==> src/rtl/mem_bus_arbiter.sv <==
// Two-requester memory port arbiter: load/store has fixed priority over fetch,
// with a saturating starvation counter that forces a waiting fetch through.
module mem_bus_arbiter #(
    parameter int unsigned STARVE_LIMIT = 4,
    parameter int unsigned AW           = 32
) (
    input  logic          i_CLK,
    input  logic          i_RSTn,
    input  logic          i_I_REQ,
    input  logic [AW-1:0] i_I_ADDR,
    output logic          o_I_GNT,
    output logic [31:0]   o_I_RDATA,
    input  logic          i_D_REQ,
    input  logic          i_D_WE,
    input  logic [3:0]    i_D_BE,
    input  logic [AW-1:0] i_D_ADDR,
    input  logic [31:0]   i_D_WDATA,
    output logic          o_D_GNT,
    output logic [31:0]   o_D_RDATA,
    output logic          o_MEM_REQ,
    output logic          o_MEM_WE,
    output logic [3:0]    o_MEM_BE,
    output logic [AW-1:0] o_MEM_ADDR,
    output logic [31:0]   o_MEM_WDATA,
    input  logic          i_MEM_GNT,
    input  logic [31:0]   i_MEM_RDATA
);

    typedef enum logic [1:0] {
        StIdle = 2'd0,
        StOwnI = 2'd1,
        StOwnD = 2'd2
    } state_e;

    localparam logic [3:0] StarveMax = 4'(STARVE_LIMIT);

    state_e     state_q, state_d;
    logic [3:0] starve_q, starve_d;
    logic       sel_i, sel_d;
    logic       gnt_i, gnt_d;

    // State register
    always_ff @(posedge i_CLK or negedge i_RSTn) begin
        if (!i_RSTn) begin
            state_q  <= StIdle;
            starve_q <= 4'd0;
        end else begin
            state_q  <= state_d;
            starve_q <= starve_d;
        end
    end

    // Mux select: arbitrate in IDLE, otherwise locked to the owner while it keeps requesting.
    // Gated by reset so the bus goes quiet the instant reset asserts.
    always_comb begin
        sel_i = 1'b0;
        sel_d = 1'b0;
        unique case (state_q)
            StIdle: begin
                if (i_I_REQ && (!i_D_REQ || starve_q == StarveMax)) begin
                    sel_i = 1'b1;
                end else if (i_D_REQ) begin
                    sel_d = 1'b1;
                end
            end
            StOwnI:  sel_i = i_I_REQ;
            StOwnD:  sel_d = i_D_REQ;
            default: ;
        endcase
        if (!i_RSTn) begin
            sel_i = 1'b0;
            sel_d = 1'b0;
        end
    end

    assign gnt_i = sel_i & i_MEM_GNT;
    assign gnt_d = sel_d & i_MEM_GNT;

    // Next state and starvation counter
    always_comb begin
        state_d  = state_q;
        starve_d = starve_q;
        unique case (state_q)
            StIdle: begin
                if (sel_i && !i_MEM_GNT) begin
                    state_d = StOwnI;
                end else if (sel_d && !i_MEM_GNT) begin
                    state_d = StOwnD;
                end
            end
            StOwnI: begin
                if (!i_I_REQ || i_MEM_GNT) state_d = StIdle;
            end
            StOwnD: begin
                if (!i_D_REQ || i_MEM_GNT) state_d = StIdle;
            end
            default: state_d = StIdle;
        endcase

        if (gnt_i) begin
            starve_d = 4'd0;
        end else if (gnt_d && i_I_REQ && starve_q < StarveMax) begin
            starve_d = starve_q + 4'd1;
        end
    end

    // Outputs
    always_comb begin
        o_MEM_REQ   = sel_i | sel_d;
        o_MEM_WE    = 1'b0;
        o_MEM_BE    = 4'h0;
        o_MEM_ADDR  = '0;
        o_MEM_WDATA = 32'h0;
        if (sel_i) begin
            o_MEM_BE   = 4'hF;
            o_MEM_ADDR = i_I_ADDR;
        end else if (sel_d) begin
            o_MEM_WE    = i_D_WE;
            o_MEM_BE    = i_D_BE;
            o_MEM_ADDR  = i_D_ADDR;
            o_MEM_WDATA = i_D_WDATA;
        end
        o_I_GNT   = gnt_i;
        o_D_GNT   = gnt_d;
        o_I_RDATA = gnt_i ? i_MEM_RDATA : 32'h0;
        o_D_RDATA = gnt_d ? i_MEM_RDATA : 32'h0;
    end

endmodule
==> config.mk <==
export PLATFORM = ihp-sg13g2
export DESIGN_NAME = mem_bus_arbiter
export DESIGN_NICKNAME = d
export VERILOG_FILES = /design/src/rtl/mem_bus_arbiter.sv
export SDC_FILE = /design/constraint.sdc
export NUM_CORES = 1
export LEC_CHECK = 0
export BUFFER_PORTS_ARGS = -buffer_cell sg13g2_buf_2
export CAP_MARGIN = 20
export CORE_MARGIN = 22
export CORE_UTILIZATION = 30
export CTS_CLUSTER_SIZE = 6
export DETAILED_ROUTE_END_ITERATION = 10
export PLACE_DENSITY = 0.77
export SLEW_MARGIN = 20
export SYNTH_ARGS = -nofsm -noshare
export SYNTH_HDL_FRONTEND = slang
export SYNTH_SLANG_ARGS = --single-unit
export TNS_END_PERCENT = 1
==> constraint.sdc <==
create_clock -name i_CLK -period 1 [get_ports i_CLK]
set_clock_uncertainty 0.2 [all_clocks]
set_input_delay 0.1 -clock i_CLK [delete_from_list [all_inputs] [get_ports i_CLK]]
set_output_delay 0.1 -clock i_CLK [all_outputs]
set_load 0.01 [all_outputs]
## Word level (Yosys, flattened, before mapping)

Index checks and enable logic that the tools add are counted.
Widths: inputs -> output; s select.

- Register bits: 6
- Input port bits: 138
- Output and inout bits: 136
- Logic and storage cells: 51

- Add/sub/neg operators: 1
- $lt $le $gt $ge: 1
- Equal/unequal tests: 6
- Multiplexer cells: 24
- Bitwise logic cells: 3
- Reduce and logical (&&, ||, !) cells: 14

Operator list:

| kind | count |
|---|---|
| $mux 32 | 6 |
| $mux 4 | 4 |
| $mux 2 | 4 |
| $mux 1 | 7 |
| $pmux 2 s3 | 1 |
| $logic_and 1x1->1 | 5 |
| $add 4x1->4 const B | 1 |
| $eq 4x3->1 const B | 1 |
| $lt 4x3->1 const B | 1 |
| $ne 2x2->1 const B | 2 |
| $pmux 1 s2 | 2 |
| $logic_not 1->1 | 3 |
| $logic_or 1x1->1 | 3 |
| $ne 3x3->1 const B | 1 |
| $reduce_and 3->1 | 1 |
| $and 1x1->1 | 2 |
| $eq 2x1->1 const B | 1 |
| $eq 2x2->1 const B | 1 |
| $logic_not 2->1 | 1 |
| $reduce_bool 2->1 | 1 |
| $or 1x1->1 | 1 |

## Longest topological paths before layout

Gate-level depths: netlist of the first run.

- Depth after elaboration: 11
- Gate-level depth with buffers: 8
- Mapped depth without buffers: 4

## Worst setup path before layout of the first run

OpenSTA, ideal clock, no wires.

- Path kind: register -> output
- Start point: register starve_q[0]
- End point: output port o_MEM_ADDR[23]
- Arrival time: 0.858 ns
- Data required time: 0.700 ns
- Slack: -0.158 ns
- Cell stages (with the launch flop): 7
- Path buffers: 2
- Cell sequence: dfrbpq_1 or2_1 o21ai_1 buf_2 buf_1 nand3_1 a21oi_1

- Longest elaborated chain between the ends: 8
- Elaborated cells on any way between the ends: 11
- Those cells by class: 1 x eq/ne; 8 x mux; 2 x reduce/logical

RTL lines:

| element | line | source |
|---|---|---|
| from (decl) | 38 | `logic [3:0] starve_q, starve_d;` |
| from (signal assigned) | 49 | `starve_q <= starve_d;` |
| $eq 4x3->1 * | 60 | `if (i_I_REQ && (!i_D_REQ \|\| starve_q == StarveMax)) begin` |
| $logic_or 1x1->1 * | 60 |  |
| $logic_and 1x1->1 * | 60 |  |
| $mux 1 | 60 |  |
| $pmux 1 s2 | 58 | `unique case (state_q)` |
| $mux 1 | 70 | `if (!i_RSTn) begin` |
| $mux 32 | 117 | `end else if (sel_d) begin` |
| $mux 32 * | 114 | `if (sel_i) begin` |
| to (decl) | 23 | `output logic [AW-1:0] o_MEM_ADDR,` |

Mark *: on every way between the ends. The rest lies on a longest branch, timed or not.

## Worst setup path in the final report of the first run

- Start point: register starve_q[3]
- End point: output port o_MEM_BE[3]

- Longest elaborated chain between the ends: 8
- Elaborated cells on any way between the ends: 11
- Those cells by class: 1 x eq/ne; 8 x mux; 2 x reduce/logical

RTL lines:

| element | line | source |
|---|---|---|
| $eq 4x3->1 * | 60 |  |
| $logic_or 1x1->1 * | 60 |  |
| $logic_and 1x1->1 * | 60 |  |
| $mux 1 | 60 |  |
| $pmux 1 s2 | 58 |  |
| $mux 1 | 70 |  |
| $mux 4 | 117 |  |
| $mux 4 * | 114 |  |
| to (decl) | 22 | `output logic [3:0] o_MEM_BE,` |

Marks and branches as above.

==> impl_metrics.ini, run 1 <==
[global_route]
grt_overflow_total = 0
grt_start_max_net_pins = 9
grtUsageTotal_pct = 10.8
antenna_found_initial = 0
grt_pass1_vias = 3184
grt_pass1_wl_mm = 23.9

[yosys]
yosys_register_bits = 6
synth-simple-area-share_pct = 63.3
syn_nets = 450
synth_cells = 312
synth-seq-area-share_pct = 9.99
ys_top_cells_by_area = nand3_1, nor2_1, a21oi_1
ys_warn_count = 1
yosysTopAreaCell = nand3_1
synth_comb_area_leader = simple AND/OR/NAND/NOR gates
synth.top_cell.area_share_pct = 20.7
synth-xor-area-share_pct = 0.986
synth.area.mux_share_pct = 0
syn_area_mm2 = 0.00294
yosysUniqueCellTypes = 21
synth_compound_area_share_pct = 12.9
avgSynthCellArea_um2 = 9.43

[pwr]
internal_power_mw = 1.23
switchingPower_mw = 0.719
pwr-share-seq_pct = 21.6
p_total_mw = 1.95
p_leak_nw = 254
clkPwrFrac_pct = 9.6
power_per_cell_area_mw_per_mm2 = 295
p_comb_share_pct = 68.9
peakVddDrop_uv = 3970
power.share.switching_pct = 36.8

[route]
ant_nets = 0
routedWlPerCell_um = 27.2
drcViolationCount = 0
wl_mm = 17.4
vias = 3304
detailedRoute.firstPassIterationCount = 4
via_per_inst = 5.15
drt_iter0_markers = 183

[critical_path]
timing.rr.start = starve_q[3]$_DFFE_PN0P_
slowest_delay_ps = 180
end_kind = primary output
crit_chain = nand2b_1 > o21ai_1 > buf_2 > nand2_2 > buf_8 > buf_1 > a21oi_2 > buf_2
crit_top_cell = buf_2
crit_slowest_cell = dfrbpq_1
crit_buf_inv = 4
cp_max_fo = 6
ff2ff_path_depth = 6
regToRegSetupSlack_ps = -180
arrival_ps = 1150
timing_worst_setup_path_type = register to primary output
worst_r2r_endpoint = starve_q[0]$_DFFE_PN0P_
required_ps = 700
crit_family = buffers and inverters
startpoint_type = register

[place]
portBuffers = 273
globalplace.congestion = 0.634
dp_hpwl_mm = 15.5

[finish]
multi_input_area_mm2 = 0.00258
final_cell_mix = buf_2, nand3_1, nand2_1, nor2_1, and2_1
n_antenna_cell = 0
drive_gt1_share_pct = 63.8
fill_cells = 542
nets = 780
final-seq-area_um2 = 299
final_common_cell = buf_2
area_growth_pct = 125

[clocking]
clock_latency_ps = 160
cts_tree = done
cts_buffer_depth = 2
htreeDepth = 1
cts.clk_slew.worst_paths_ps = 30
cts_sinks = 6
cts_made_buffers = 3
clockRootBuffer = buf_4

[flow_run]
max_cap_violations = 0

[timing]
timing.hold.ws_ps = 45.0
relSlewSlack_pct = 92.9
setup_ws_ps = -451
final_hold_viol_count = 0
rsz0062_at_grt = yes
final.min_clock_period_ps = 1450
worstMarginPinSlew_ps = 177
drv_slew = 0
period_share_pct = 145
setup_tns_ps = -50940
drv_fanout = 0
setup_viol = 140
fmax_mhz = 689

[hold_path]
hold_path_class = input port to register
hold_depth = 4
holdCritStartpoint = i_D_REQ
min_to = state_q[1]$_DFFE_PN0P_

[die]
die_h_um = 143
initial_utilization_pct = 30.3
die_area_mm2 = 0.0205
fp-row-count = 26
die_x_um = 143
coreArea_mm2 = 0.00972
ios = 274
n_tap_cell = 0

[run_status]
status = finished with violations
violations = setup timing
-- final cells by class --
type	count	share of cell area (%)
clock buffers	4	0.767
inverters	3	0.247
multi-input cells	269	38.9
flip-flops and latches	6	4.52
repair buffers	359	55.5
-- cells in the mapped netlist --
| master | n |
|---|---|
| and3_1 | 2 |
| buf_4 | 6 |
| nor4_1 | 2 |
| o21ai_1 | 3 |
| nand2b_1 | 5 |
| buf_2 | 11 |
| nand2_2 | 1 |
| nand2_1 | 38 |
| inv_1 | 3 |
| nand3_1 | 67 |
| a21oi_1 | 39 |
| dfrbpq_1 | 6 |
| and2_1 | 34 |
| nor2b_1 | 3 |
| xnor2_1 | 2 |
| nor2b_2 | 1 |
| nor2_1 | 69 |
| buf_1 | 14 |
| nor3_1 | 2 |
| or2_1 | 1 |
| buf_8 | 3 |
-- repair_timing --
item                                   4_1_cts  5_1_grt
setup buffers                                2        3
endpoints found under the hold margin        2        0
pin swaps                                   48       13
resized for setup                           24       12
setup endpoints to repair                  140      140
hold buffers                                 1        0
-- metal layers --
| layer | GRT usage, % | vias to the layer above | wire length [µm] |
|---|---|---|---|
| Metal5 | 0 | - | 9 |
| Metal4 | 0 | 2 | 386 |
| Metal3 | 14.7 | 101 | 6540 |
| Metal2 | 30.5 | 1510 | 10500 |
| Metal1 | - | 1691 | - |
-- cells by family after synthesis --
family | after synthesis
flip-flops | 6
XOR/XNOR | 2
AND/OR/NAND/NOR | 225
buffers and inverters | 37
AO/OA/AOI/OAI | 42
-- per-stage QoR --
| stage | utilization (%) | std cells | setup WS (ps) | instance area (µm²) |
|---|---|---|---|---|
| 5_1_grt | 68.2 | 641 | -501 | 6620 |
| 6_report | 68.2 | 641 | -451 | 6620 |
| 3_3_place_gp | 65.3 | 631 | -259 | 6350 |
| 4_1_cts | 67.2 | 638 | -435 | 6530 |
| 3_5_place_dp | 65.3 | 631 | -309 | 6350 |
| 2_1_floorplan | - | 312 | -110 | 3280 |
-- state kept, by name, indices dropped and copies added (netlist names) --
signal,cells
state_q,2
starve_q,4
-- power groups by stage --
stage | logic [mW] | clock network [mW] | registers, mW
detailed placement | 1.25 | 0 | 0.416
global placement | 1.22 | 0 | 0.414
CTS | 1.30 | 0.191 | 0.416
floorplan | 0.580 | 0 | 0.421
global route | 1.44 | 0.205 | 0.424
finish | 1.35 | 0.187 | 0.421
-- worst register-to-register path, stage by stage (launching register included) --
cell and delay (ps):
dfrbpq_1 180, nand2b_1 110, o21ai_1 140, buf_2 110, buf_2 100, and3_2 170, nor2_1 50
-- how the worst max path moves through the flow --
stage                                  startpoint  depth (start not counted)  slack [ps]        endpoint
after floorplan           starve_q[0]$_DFFE_PN0P_                          6        -110  o_MEM_ADDR[23]
after global placement                    i_D_REQ                          7        -260  o_MEM_ADDR[27]
after detailed placement  starve_q[2]$_DFFE_PN0P_                          7        -310  o_MEM_ADDR[24]
after CTS                 starve_q[1]$_DFFE_PN0P_                          8        -430   o_I_RDATA[30]
after global routing      starve_q[3]$_DFFE_PN0P_                          8        -500     o_MEM_BE[3]
final                     starve_q[3]$_DFFE_PN0P_                          8        -450     o_MEM_BE[3]
(Power assumes the default switching activity.)
==> run 2, diff against run 1 <==
--- a/config.mk
+++ b/config.mk
@@ -5,10 +5,11 @@
 export SDC_FILE = /design/constraint.sdc
 export NUM_CORES = 1
 export LEC_CHECK = 0
+export ABC_AREA = 1
 export BUFFER_PORTS_ARGS = -buffer_cell sg13g2_buf_2
 export CAP_MARGIN = 20
 export CORE_MARGIN = 22
-export CORE_UTILIZATION = 30
+export CORE_UTILIZATION = 29
 export CTS_CLUSTER_SIZE = 6
 export DETAILED_ROUTE_END_ITERATION = 10
 export PLACE_DENSITY = 0.77
==> run 2 against run 1 <==
  * The flow still finishes with violations (setup timing)
  * Register-to-register slack lost 150 ps
  * Non-clock buffer count shrank 27
  * Fmax is 0.24% lower
  * Sequential cell count unchanged
  * Setup slack got worse by 3.5 ps
  * Clock-buffer cell count shrank 1
  * Largest cell class unchanged
==> impl_metrics.ini, run 2 <==
[timing]
final.min_clock_period_ps = 1450
rsz0062_at_grt = yes
drv_fanout = 0
setup_ws_ps = -454
fmax_mhz = 688
relSlewSlack_pct = 92.7
drv_slew = 0
worstMarginPinSlew_ps = 184
setup_viol = 142
period_share_pct = 145
final_hold_viol_count = 0

[finish]
final_cells = 621
top_register = starve_q
drive_gt1_share_pct = 58.6
top_regs = starve_q: 4 flops, state_q: 2 flops
n_antenna_cell = 0
area_growth_pct = 117
largest_reg_flops = 4
final_cell_mix = buf_2, inv_1, nand2_1
fill_cells = 522
nets = 761
final_common_cell = buf_2
fin_util_pct = 64.2

[yosys]
avgSynthCellArea_um2 = 8.87
yosys_register_bits = 6
syn_nets = 441
syn_area_mm2 = 0.00269
synth-seq-area-share_pct = 10.9
synth_cells = 303
synthTopCellsByCount = inv_1, nand2_1, nor2_1
synth_most_common_cell = inv_1
yosysTopAreaCell = inv_1
synth-main-ff-cell = dfrbpq_1
ys_warn_count = 1
synth.top_cell.area_share_pct = 14.4
yosysUniqueCellTypes = 18
ys_top_cells_by_area = inv_1, nand2_1, nor2_2

[route]
via_per_inst = 4.32
maxUsedRoutingLayer = Metal4
routedWlPerCell_um = 25.1
route.metal4.wl_um = 210
vias = 2684
wirelength_metal2_mm = 6.34
drcViolationCount = 0
wl_mm = 15.6
metal3WireLength_mm = 9.06
drt_iter0_markers = 109
ant_nets = 0
detailedRoute.firstPassIterationCount = 4

[pwr]
p_leak_nw = 253
power_per_cell_area_mw_per_mm2 = 352
peakVddDrop_uv = 4220
p_total_mw = 2.05

[clocking]
cts_sinks = 6
cts_made_buffers = 3
cts_tree = done
clock_latency_ps = 160
htreeDepth = 1
cts.clk_slew.worst_paths_ps = 30
cts_buffer_depth = 2
clockRootBuffer = buf_4

[place]
dp_slack_ps = -448
portBuffers = 273
dp_hpwl_mm = 14.2
globalplace.congestion = 0.667
placed_cells_incl_taps = 611

[critical_path]
crit_top_cell = nand2_2
cp_max_fo = 8
end_kind = primary output
arrival_ps = 1150
startpoint_type = register
timing_worst_setup_path_type = register to primary output
slowest_delay_ps = 180
crit_slowest_cell = dfrbpq_2
crit_chain = nor2_2 > nand3_1 > nand2_2 > nand2_2 > nand2_2 > nand2_2 > buf_8 > buf_8 > buf_16 > o21ai_1 > buf_2
required_ps = 700

[global_route]
grt_pass1_vias = 2716
grt_overflow_total = 0
antenna_found_initial = 0
grt_pass1_wl_mm = 21.0
grtUsageTotal_pct = 10.1
grt_start_max_net_pins = 9

[flow_run]
max_cap_violations = 0

[hold_path]
hold_path_class = register to register

[die]
fp-row-count = 25
n_tap_cell = 0
coreArea_mm2 = 0.00907
die_area_mm2 = 0.0197
initial_utilization_pct = 29.6
ios = 274
die_x_um = 140
die_h_um = 140

[run_status]
status = finished with violations
violations = setup timing
[run 2: cell count changes in the layout (fill, tap and decap cells not counted), moves of 10 or more]
| cell | change |
|---|---|
| inv_1 | +67 |
| and2_1 | -34 |
| o21ai_1 | +30 |
| nor2b_1 | +31 |
| nand3_1 | -63 |
| a21oi_2 | -33 |
| buf_8 | -10 |
[run 2: what timing repair did]
action,CTS,global route
setup buffers,3,3
gates resized for setup,30,8
pin swaps,4,7
setup endpoints to repair,142,142
hold endpoints to repair,1,0
hold buffers,1,0
[run 2: power by group]
part / switching [mW] / internal (mW)
Clock: 0.0548 / 0.109
Sequential: 0.0249 / 0.434
Combinational: 0.693 / 0.733
[run 2: cell type report]
cell class	count	area (µm²)	share of cell area (%)
repair buffers	332	3220	55.3
multi-input cells	207	1850	31.7
clock buffers	3	43.5	0.748
flip-flops and latches	6	299	5.14
inverters	73	414	7.10
[run 2: final timing paths]
path	from	to	slack [ps]	cells past startpoint
worst max-delay path	starve_q[1]$_DFFE_PN0P_	o_MEM_ADDR[31]	-450	11
worst min-delay path	starve_q[3]$_DFFE_PN0P_	starve_q[3]$_DFFE_PN0P_	80	1
worst max register to register	starve_q[1]$_DFFE_PN0P_	state_q[1]$_DFFE_PN0P_	-330	14
worst min register to register	starve_q[3]$_DFFE_PN0P_	starve_q[3]$_DFFE_PN0P_	80	1
max in group asynchronous	i_RSTn	starve_q[3]$_DFFE_PN0P_	360	3
min in group asynchronous	i_RSTn	starve_q[0]$_DFFE_PN0P_	220	3
[run 2: metrics by stage]
stage / area [µm²] / hold WS [ps] / setup TNS, ps
floorplan: 2690 / -2.99 / -21960
global placement: 5530 / 81.6 / -34190
detailed placement: 5540 / 80.1 / -39600
CTS: 5760 / 84.8 / -55180
global route: 5820 / 88.3 / -66880
finish: 5820 / 84.2 / -53870
[run 2: worst max-delay path: cells and delay by family, from the launching register on]
family / cells / cell delay [ps]
buf+inv: 4 / 360
simple gates: 6 / 370
flops: 1 / 180
compound gates: 1 / 90
[run 2: kinds of logic after synthesis]
kind of cell | count (synthesis) | synth area share, %
simple gates | 168 | 53.0
buf+inv | 90 | 22.1
compound gates | 38 | 13.4
flops | 6 | 10.9
xor+xnor | 1 | 0.540
[run 2: layer usage]
metal   global-route usage (%)  vias up
Metal1                       -     1510
Metal2                    20.1     1134
Metal3                    20.1       40
Metal4                       0        0
Metal5                       0        -
==> run 3, diff against run 2 <==
--- a/config.mk
+++ b/config.mk
@@ -13,6 +13,7 @@
 export CTS_CLUSTER_SIZE = 6
 export DETAILED_ROUTE_END_ITERATION = 10
 export PLACE_DENSITY = 0.77
+export REMOVE_ABC_BUFFERS = 1
 export SLEW_MARGIN = 20
 export SYNTH_ARGS = -nofsm -noshare
 export SYNTH_HDL_FRONTEND = slang
==> run 3 against run 2 <==
  * The run still ends with setup timing unresolved
  * Clock-buffer cell count is the same
  * Critical path type unchanged
  * Via count up 4.3%
  * Largest cell class unchanged
  * Combinational power is essentially flat
  * Routed wire length down 0.26%
==> impl_metrics.ini, run 3 (synthesized netlist as in run 2, its figures left out) <==
[critical_path]
crit_buf_inv = 3
worst_r2r_endpoint = starve_q[0]$_DFFE_PN0P_
startpoint_type = register
end_kind = primary output
cp_max_fo = 7
cp.depth = 11
crit_slowest_cell = dfrbpq_2
timing_worst_setup_path_type = register to primary output
slowest_delay_ps = 180
arrival_ps = 1160
regToRegSetupSlack_ps = -380
crit_family = simple AND/OR/NAND/NOR gates
required_ps = 700
cp-startpoint = starve_q[3]$_DFFE_PN0P_
timing.rr.start = starve_q[1]$_DFFE_PN0P_
crit_top_cell = nor2_2
crit_chain = nor2_2 > nand3_1 > nand2_1 > nand2_1 > nand2_2 > nand2_2 > nor2_2 > inv_4 > buf_4 > nor2_2 > buf_2
ff2ff_path_depth = 12

[global_route]
grt_pass1_vias = 2761
grt_pass1_wl_mm = 21.4
grt_start_max_net_pins = 9
antenna_found_initial = 0
grtUsageTotal_pct = 10.1
grt_overflow_total = 0

[clocking]
cts_buffer_depth = 2
cts_made_buffers = 3
clock_latency_ps = 150
cts.clk_slew.worst_paths_ps = 30
htreeDepth = 1
cts_sinks = 6
cts_tree = done
clockRootBuffer = buf_4

[die]
n_tap_cell = 0
die_area_mm2 = 0.0197
coreArea_mm2 = 0.00907
ios = 274
die_x_um = 140
initial_utilization_pct = 29.6
fp-row-count = 25
die_h_um = 140

[place]
placed_area_mm2 = 0.00564
dp_slack_ps = -392
dp_hpwl_mm = 14.1
globalplace.congestion = 0.656
portBuffers = 273

[timing]
worstMarginPinSlew_ps = 137
period_share_pct = 146
drv_slew = 0
relSlewSlack_pct = 94.5
setup_viol = 142
drv_fanout = 0
rsz0062_at_grt = yes
final_hold_viol_count = 0
fmax_mhz = 683
setup_ws_ps = -465
final.min_clock_period_ps = 1460
setup_tns_ps = -55930

[pwr]
clkPwrFrac_pct = 7.8
p_total_mw = 2.06
power_per_cell_area_mw_per_mm2 = 346
peakVddDrop_uv = 4560
switchingPower_mw = 0.770
p_leak_nw = 245
p_comb_share_pct = 69.6
power.share.switching_pct = 37.3
pwr-share-seq_pct = 22.6
internal_power_mw = 1.29

[route]
ant_nets = 0
route.metal4.wl_um = 335
via_per_inst = 4.51
routedWlPerCell_um = 25.1
vias = 2800
metal3WireLength_mm = 7.41
drt_iter0_markers = 127
wl_mm = 15.6
drcViolationCount = 0
wirelength_metal2_mm = 7.82
detailedRoute.firstPassIterationCount = 4

[finish]
nets = 761
fill_cells = 523
final-seq-area_um2 = 299
top_register = starve_q
final_cell_mix = buf_2, inv_1, nor2_2
n_antenna_cell = 0
largest_reg_flops = 4
drive_gt1_share_pct = 61.7
final_cell_area_mm2 = 0.00597
area_growth_pct = 122
top_regs = starve_q: 4 flops, state_q: 2 flops
multi_input_area_mm2 = 0.00190
final_common_cell = buf_2

[run_status]
status = finished with violations
violations = setup timing

[hold_path]
hold_path_class = input port to asynchronous set/reset pin

[flow_run]
max_cap_violations = 0
-- run 3: changes by cell type in the layout (fill, tap and decap cells not counted) --
cell / before / now
nand2_1: 43 / 48
nand2_2: 9 / 4
buf_1: 24 / 19
nor2_2: 34 / 50
nor2b_1: 32 / 29
nor2b_2: 4 / 7
buf_8: 8 / 19
buf_16: 2 / 0
nor2_1: 39 / 23
buf_2: 287 / 283
-- run 3: cell type report --
class | count | area share [%]
Timing Repair Buffer | 332 | 55.5
Multi-Input combinational cell | 207 | 31.8
Sequential cell | 6 | 5.01
Clock buffer | 3 | 0.729
Inverter | 73 | 6.93
-- run 3: worst max-delay path by stage --
stage / endpoint
floorplan: starve_q[0]$_DFFE_PN0P_
global placement: o_MEM_ADDR[15]
detailed placement: o_MEM_WDATA[26]
CTS: o_I_RDATA[31]
global route: o_I_RDATA[7]
finish: o_I_RDATA[7]
-- run 3: power by group through the flow --
stage          registers (mW)  logic (mW)  clock network (mW)
2_1_floorplan           0.458       0.513                   0
3_3_place_gp            0.454        1.30                   0
3_5_place_dp            0.458        1.33                   0
4_1_cts                 0.461        1.41               0.161
5_1_grt                 0.472        1.55               0.174
6_report                0.467        1.44               0.160
-- run 3: layer usage --
metal	track usage (%)	part of all wire [%]
Metal4	0	2.2
Metal2	24.4	50
Metal5	0	0
Metal3	16.9	48
-- run 3: what timing repair did --
item | CTS | global route
setup endpoints to repair | 142 | 142
pin swaps | 3 | 2
gates resized for setup | 38 | 13
setup buffers | 1 | 2
cloned | 0 | 0
endpoints found under the hold margin | 1 | 0
hold buffers | 1 | 0
-- run 3: through the flow --
stage,std cells,hold WS (ps),util [%]
floorplan,286,-2.99,-
global placement,612,79.5,62.0
detailed placement,614,81.2,62.2
CTS,619,13.5,65.1
global route,621,16.8,65.8
finish,621,11.9,65.8
-- run 3: worst reg2reg max path: stages (launching register included) --
cell and delay, ps:
dfrbpq_2 190, nor2_2 40, nand3_1 40, nand2_1 70
nand2_1 50, nand2_2 80, inv_4 50, nand2_2 80
buf_2 100, buf_4 80, nor3_2 120, xnor2_1 120
nor2_1 50
